--- config.mk ---
export PLATFORM = ihp-sg13g2
export DESIGN_NAME = am_mod_pipe
export DESIGN_NICKNAME = d
export VERILOG_FILES = /design/src/rtl/am_mod_pipe_pkg.sv /design/src/rtl/am_mod_pipe_sat.sv /design/src/rtl/am_mod_pipe.sv
export SDC_FILE = /design/constraint.sdc
export NUM_CORES = 2
export LEC_CHECK = 0
export ABC_CLOCK_PERIOD_IN_PS = 6000
export BUFFER_PORTS_ARGS = -buffer_cell sg13g2_buf_1
export CAP_MARGIN = 20
export CORE_AREA = 17 17 588 591
export CTS_BUF_LIST = sg13g2_buf_4 sg13g2_buf_8
export CTS_CLUSTER_DIAMETER = 30
export DETAILED_ROUTE_END_ITERATION = 16
export DIE_AREA = 0 0 605 608
export PLACE_DENSITY = 0.45
export SETUP_SLACK_MARGIN = 0.05
export SYNTH_ARGS = -nofsm -noshare
export SYNTH_HDL_FRONTEND = slang
export SYNTH_SLANG_ARGS = --single-unit
--- constraint.sdc ---
create_clock -name clk -period 6 [get_ports clk]
set_input_delay 0.9 -clock clk [delete_from_list [all_inputs] [get_ports clk]]
set_output_delay 0.9 -clock clk [all_outputs]
set_load 0.05 [all_outputs]
--- src/rtl/am_mod_pipe_pkg.sv ---
// Shared AM modulator types and Q8.8 modulation-index constants.
package pack_me;

  localparam int unsigned K_W    = 16;
  localparam int unsigned K_FRAC = 8;

  typedef logic signed [15:0] sig;
  typedef logic signed [31:0] msig;

  typedef struct packed {
    logic sat;
    logic overmod;
  } am_flags_t;

endpackage

--- src/rtl/am_mod_pipe_sat.sv ---
// Signed IW-bit to OW-bit clamp with a flag set when the value was changed.
module am_sat #(
  parameter int unsigned IW = 51,
  parameter int unsigned OW = 32
) (
  input  logic signed [IW-1:0] din,
  output logic signed [OW-1:0] dout_c,
  output logic                 sat_c
);

  localparam logic signed [IW-1:0] MAX_V = {{(IW-OW+1){1'b0}}, {(OW-1){1'b1}}};
  localparam logic signed [IW-1:0] MIN_V = {{(IW-OW+1){1'b1}}, {(OW-1){1'b0}}};

  always_comb begin
    dout_c = OW'(din);
    sat_c  = 1'b0;
    if (din > MAX_V) begin
      dout_c = OW'(MAX_V);
      sat_c  = 1'b1;
    end else if (din < MIN_V) begin
      dout_c = OW'(MIN_V);
      sat_c  = 1'b1;
    end
  end

endmodule

--- src/rtl/am_mod_pipe.sv ---
// Three-stage standard-AM modulator with valid/ready, channel tag,
// output saturation and overmodulation detection/counting.
module am_mod_pipe
  import pack_me::*;
#(
  parameter int unsigned W  = 16,
  parameter int unsigned CH = 1,
  localparam int unsigned CW = (CH > 1) ? $clog2(CH) : 1
) (
  input  logic                  clk,
  input  logic                  rst_n,
  input  logic                  in_valid,
  output logic                  in_ready,
  input  logic signed [W-1:0]   carrier_in,
  input  logic signed [W-1:0]   signal_in,
  input  logic [K_W-1:0]        k_in,
  input  logic [CW-1:0]         ch_in,
  output logic                  out_valid,
  input  logic                  out_ready,
  output logic signed [2*W-1:0] signal_out,
  output logic [CW-1:0]         ch_out,
  output logic                  sat_out,
  output logic                  overmod_out,
  input  logic                  clear_count,
  output logic [15:0]           overmod_count
);

  localparam int unsigned PW = 2 * W;
  localparam int unsigned QW = W + K_W + 1;
  localparam int unsigned MW = 2 * W + K_W + 2;
  localparam int unsigned TW = MW + 1;

  // Envelope goes negative when k*s drops below -2^(W-1) * 2^K_FRAC
  localparam logic signed [QW-1:0] OM_LIM = {{(QW-W-K_FRAC+1){1'b1}}, {(W+K_FRAC-1){1'b0}}};

  logic                 s1_valid;
  logic signed [PW-1:0] s1_p;
  logic signed [QW-1:0] s1_q;
  logic [K_W-1:0]       s1_k;
  logic signed [W-1:0]  s1_c;
  logic [CW-1:0]        s1_ch;

  logic                 s2_valid;
  logic signed [MW-1:0] s2_m;
  logic                 s2_om;
  logic signed [W-1:0]  s2_c;
  logic [CW-1:0]        s2_ch;

  logic                 s3_valid;
  am_flags_t            s3_flags;

  logic                 en;
  logic signed [PW-1:0] p_c;
  logic signed [QW-1:0] q_c;
  logic signed [MW-1:0] m_c;
  logic                 om_c;
  logic signed [TW-1:0] t_c;
  logic signed [PW-1:0] clamp_c;
  logic                 sat_c;

  assign en       = !s3_valid || out_ready;
  assign in_ready = en;

  assign p_c  = PW'(carrier_in) * PW'(signal_in);
  assign q_c  = QW'($signed({1'b0, k_in})) * QW'(signal_in);
  assign m_c  = ((MW'(s1_p) <<< 1) * MW'($signed({1'b0, s1_k}))) >>> K_FRAC;
  assign om_c = s1_q < OM_LIM;
  assign t_c  = ((TW'(s2_c) <<< W) + TW'(s2_m)) >>> 1;

  am_sat #(
    .IW(TW),
    .OW(PW)
  ) u_sat (
    .din   (t_c),
    .dout_c(clamp_c),
    .sat_c (sat_c)
  );

  assign out_valid   = s3_valid;
  assign sat_out     = s3_flags.sat;
  assign overmod_out = s3_flags.overmod;

  // Pipeline: one global enable, so a stall freezes bubbles too
  always_ff @(posedge clk) begin
    if (!rst_n) begin
      s1_valid   <= 1'b0;
      s1_p       <= '0;
      s1_q       <= '0;
      s1_k       <= '0;
      s1_c       <= '0;
      s1_ch      <= '0;
      s2_valid   <= 1'b0;
      s2_m       <= '0;
      s2_om      <= 1'b0;
      s2_c       <= '0;
      s2_ch      <= '0;
      s3_valid   <= 1'b0;
      s3_flags   <= '0;
      signal_out <= '0;
      ch_out     <= '0;
    end else if (en) begin
      s1_valid   <= in_valid;
      s1_p       <= p_c;
      s1_q       <= q_c;
      s1_k       <= k_in;
      s1_c       <= carrier_in;
      s1_ch      <= ch_in;
      s2_valid   <= s1_valid;
      s2_m       <= m_c;
      s2_om      <= om_c;
      s2_c       <= s1_c;
      s2_ch      <= s1_ch;
      s3_valid   <= s2_valid;
      s3_flags   <= '{sat: sat_c, overmod: s2_om};
      signal_out <= clamp_c;
      ch_out     <= s2_ch;
    end
  end

  // Saturating count of transferred overmodulated samples; clear wins
  always_ff @(posedge clk) begin
    if (!rst_n) begin
      overmod_count <= '0;
    end else if (clear_count) begin
      overmod_count <= '0;
    end else if (s3_valid && out_ready && s3_flags.overmod && (overmod_count != 16'hFFFF)) begin
      overmod_count <= overmod_count + 16'd1;
    end
  end

endmodule
* Yosys cells after proc, flatten, opt, wreduce, memory -nomap -nowiden *
Index checks and enable logic that the tools add are counted.

cells by class
  add/sub/neg operators = 2
  multiply operators = 3
  div/mod/pow operators = 0
  magnitude comparators = 3
  equality and inequality tests = 1
  shift operators = 0
  muxes and demuxes = 4
  bitwise logic cells = 1
  reduce and logical (&&, ||, !) cells = 6

operator list
  operator               number
  $mux 32                2
  $mul 32x17->49         1
  $add 32x42->43         1
  $gt 42x32->1 const B   1
  $lt 42x32->1 const B   1
  $lt 33x24->1 const B   1
  $mul 17x16->33         1
  $mul 16x16->32         1
  $add 16x1->16 const B  1
  $ne 16x16->1 const B   1
  $logic_and 1x1->1      3
  $mux 1                 2
  $reduce_or 2->1        1
  $logic_not 1->1        1
  $logic_or 1x1->1       1
  $not 1->1              1

storage, ports and cells
  bits in registers = 212
  latch bits = 0
  memory bits (writable) = 0
  memory bits (read-only) = 0
  bits of input ports = 54
  output and inout port bits = 53
  word-level logic and storage cells = 37
  memories = 0

* Depth between registers and ports, before layout *
  depth after elaboration = 4
  mapped depth = 42
  gate-level depth less buffers = 29

* Cells and area by module *
A second synthesis with hierarchy kept.

unflattened totals
  cell total of the unflattened synthesis = 9,886
  area total of the unflattened synthesis = 105,877.1 um^2

modules (own cells, without submodules)
  module       instances  cells each  area each (um^2)  seq. area each (um^2)
  am_mod_pipe  1          9,800       104,793.9         9,160.9
  am_sat       1          86          1,083.2           0.0

* Worst setup path before layout *
No wires, ideal clock.

  kind = input to register
  start point = in signal_in[7]
  end point = reg s1_p[30]
  library setup time = 0.126 ns
  arrival time = 4.798 ns
  data required time = 5.874 ns
  slack = 1.076 ns
  stages on the path = 38
  path buffers = 9
  cells stage by stage = buf_2 and2_1 buf_4 nand4_1 buf_4 and2_1 mux2_1 nor4_2 xnor2_1 buf_4 xnor2_1 buf_2 a21oi_1 a221oi_1 xnor2_1 buf_4 mux2_1 a22oi_1 [... 2 more ...] nor3_1 o21ai_1 a21oi_1 o21ai_1 buf_2 a221oi_1 nor4_2 o21ai_1 a21oi_2 nor3_1 o21ai_1 a221oi_1 nand3b_1 buf_2 nor2b_1 xnor2_1 nand2_1 a21oi_1

between the ends
  word-level cells in the longest chain between the ends = 1

ends and longest elaborated chain
  item                  line                source
  from (decl)           am_mod_pipe.sv:15   input logic signed [W-1:0] signal_in,
  $mul 16x16->32        am_mod_pipe.sv:64   assign p_c = PW'(carrier_in) * PW'(signal_in);
  to (signal assigned)  am_mod_pipe.sv:103  s1_p <= p_c;
  to (decl)             am_mod_pipe.sv:37   logic signed [PW-1:0] s1_p;

No other way between the ends.
A chain may end at the register's enable or synchronous reset.

* Final worst setup path *
  start point = in signal_in[1]
  end point = reg s1_q[30]

between the ends
  word-level cells in the longest chain between the ends = 1

ends and longest elaborated chain
  item                  line                source
  $mul 17x16->33        am_mod_pipe.sv:65   assign q_c = QW'($signed({1'b0, k_in})) * QW'(signal_in);
  to (signal assigned)  am_mod_pipe.sv:104  s1_q <= q_c;
  to (decl)             am_mod_pipe.sv:38   logic signed [QW-1:0] s1_q;

No other way between the ends.

==> metrics.yaml <==
route:
  drt-pass1-iter-count: 6
  vias: 62450
  routed.top_layer: "Metal5"
  routed_wl_um: 268200
  viasPerCell: 6.231
  first_iter_violations: 3358
  route.metal3.wl_um: 116300
  route.metal4.wl_um: 10540
  wl_per_cell_um: 26.76
  drc: 0
  detail-route-antenna-nets: 0
  wl_metal2_um: 141200
floorplan:
  core-area_sq_mm: 0.3258
  rows: 151
  dieArea_sq_mm: 0.3678
  initial_core_util: 0.3385
  die_w_um: 605
  fp.dieH_um: 608
  well_tap_count: 0
  io-pin-count: 107
timing:
  fin_tns_setup_ns: 0
  rsz0062_at_grt: "true"
  max_freq_mhz: 180.1
  slew-limit-headroom: 0.7219
  finalCriticalPeriod_ns: 5.552
  max_slew.worst_pin.slew_ns: 0.6974
  min_period_over_period: 0.9253
  fanout_violations: 1
  holdWs_ns: 0.2915
  skew_ns: 0.03211
  maxSlewViolCount: 0
  hold_violations: 0
  setup_viol_count_final: 0
synth:
  synth-compound-area-share: 0.2020
  ys_ff_latch: 187
  synth_area_leaders: "xnor2_1 (19%), nand2_1 (12%), dfrbpq_1 (8.3%)"
  ys_seq_area_frac: 0.08309
  syn_area_per_cell_sq_um: 10.91
  yosys_warnings: 1
  syn_area_sq_mm: 0.1103
  postSynthCellCount: 10110
  synthSimpleGateAreaFrac: 0.3095
  muxShareOfSynthArea: 0.01022
  synthXorXnorAreaFrac: 0.2571
  ys_types: 44
  yosys.area.top_type_share: 0.1893
  synth_flop_cell: "dfrbpq_1"
  synth_top_cell_by_area: "xnor2_1"
  synth_comb_area_leader: "simple AND/OR/NAND/NOR gates"
power:
  power.switching_mw: 12.23
  power.total_mw: 22.62
  ir_drop_v: 0.02116
  power_density_mw_per_mm2: 212.9
  power_frac_seq: 0.113
  clock_power_share: 0.046
  internal-power_mw: 10.38
  p_comb_frac: 0.841
  leakagePower_nw: 13950
  switching_share: 0.5407
critical_path:
  r2r-start: "s1_k[12]"
  regToRegEndpoint: "s2_m[39]"
  path_delay_family: "buffers and inverters"
  path_buf_inv: 9
  cp_data_required_time_ns: 6.25
  critPathSlowestCell: "a221oi_1"
  worstSetupPathType: "input pin to flip-flop"
  arrival_ns: 5.80
  worstRegToRegCells: 37
  worstSetupStartpointType: "input pin"
  r2r_setup_slack_ns: 0.47
  end_kind: "flip-flop"
  critPathMaxStageDelay_ns: 0.23
  cp_max_fo: 7
cts:
  htreeDepth: 5
  clock-sinks: 187
  numCtsBuffers: 49
  ctsHoldBuffers: 0
  clockBufferDepth: 3
  cts_tree: "built"
  root_buffer: "buf_8"
  path_clk_slew_ns: 0.03
  clk_latency_ns: 0.38
grt:
  overflow: 0
  track_usage: 0.09071
  grt_start_max_net_pins: 17
  antenna_found_initial: 3
  grt_pass1_wl_um: 405900
  grt_pass1_vias: 59900
job:
  max_cap_viol_count: 0
hold_path:
  hold_path_startpoint: "s1_q[27]"
  hold_path_class: "flip-flop to flip-flop"
  worstHoldPathCells: 2
  whs_endpoint: "s1_q[27]"
finish:
  final_common_cell: "nand2_1"
  layout_common_cells: "nand2_1 (1768), xnor2_1 (1438), o21ai_1 (971), buf_1 (848), nor2_1 (696)"
  area_growth_pct: -3.614
  layout-drive-gt1-share: 0.02235
  fin_util: 0.3263
  antenna_cells: 0
  fin_nets: 10070
outcome:
  status: "finished, violations left"
  violations: "fanout limit"
placement:
  gp_congestion: 0.4560
  dpl.hpwl_um: 230200
  portBuffers: 106
area by class of cell:
type	count	area (sq um)
Inverter	266	1450
Tie cell	187	1357
Timing Repair Buffer	952	7227
Sequential cell	187	9161
Clock inverter	5	27.22
Multi-Input combinational cell	8376	85900
Clock buffer	49	1156
Fill cell	22760	219500
worst min-delay path, delay by kind of cell, from the launching register on:
family | cells | cell delay, ns
simple gates | 1 | 0.04
flops | 1 | 0.17
compound gates | 1 | 0.05
worst max path at each step:
stage | startpoint | endpoint | slack, ns | cells after the start
after floorplan | signal_in[7] | s1_p[30] | 1.08 | 38
after global placement | signal_in[2] | s1_q[30] | -0.03 | 35
after detailed placement | signal_in[2] | s1_q[30] | -0.03 | 36
after CTS | s1_k[2] | s2_m[39] | 0.32 | 31
after global routing | s1_k[7] | s2_m[39] | 0.004 | 35
final | signal_in[1] | s1_q[30] | 0.45 | 37
through the flow:
stage                     setup WS, ns  area, sq um  instances
after detailed placement      -0.03064       104600       9913
after global placement        -0.03232       104600       9913
after global routing          0.003661       106300      10020
final                           0.4481       106300      10020
after floorplan                  1.076       111600      10290
after CTS                       0.3250       105800       9967
power by group through the flow:
stage	sequential, mW	combinational, mW	clock, mW
after floorplan	2.55	15.7	0
final	2.57	19.0	1.04
after CTS	2.58	19.0	1.05
after global placement	2.60	18.7	0
after global routing	2.62	21.4	1.11
after detailed placement	2.60	18.9	0
per-layer routing:
metal   up-vias  track usage
Metal2    28430       0.2237
Metal4       20     0.003419
Metal3     1470       0.1435
Metal5        -            0
Metal1    32530            -
synth_stat cells (32+ instances only):
library cell and count:
a22oi_1 270, nor2_1 697, a21o_1 225, buf_4 146, buf_8 141, a21oi_1 665, mux2_1 61, nand3_1 184
nor4_1 49, o21ai_1 971, and3_1 41, nand2b_1 187, and2_1 297, buf_1 760, nand4_1 192, nand2_1 1769
dfrbpq_1 187, nor2b_1 143, a221oi_1 94, inv_1 265, buf_2 210, nor3_1 160, xnor2_1 1438, or2_1 257
nand3b_1 32, xor2_1 515, or3_1 32
cells by family after synthesis:
family	Yosys count
other	1
multiplexers	62
XOR/XNOR	1953
AO/OA/AOI/OAI	2244
flip-flops	187
AND/OR/NAND/NOR	4117
buffers and inverters	1543
timing repair:
action	4_1_cts	5_1_grt
gates resized for setup	0	8
setup buffers	0	55
setup endpoints to repair	0	12
hold endpoints to repair	0	0
registers in the layout, indices dropped and copies added, names as in the netlist, 10 cells and up:
signal	flops
s1_k	16
overmod_count	16
signal_out	32
s1_p	32
s2_c	16
s1_q	10
s1_c	16
s2_m	40
(Power assumes the default switching activity.)
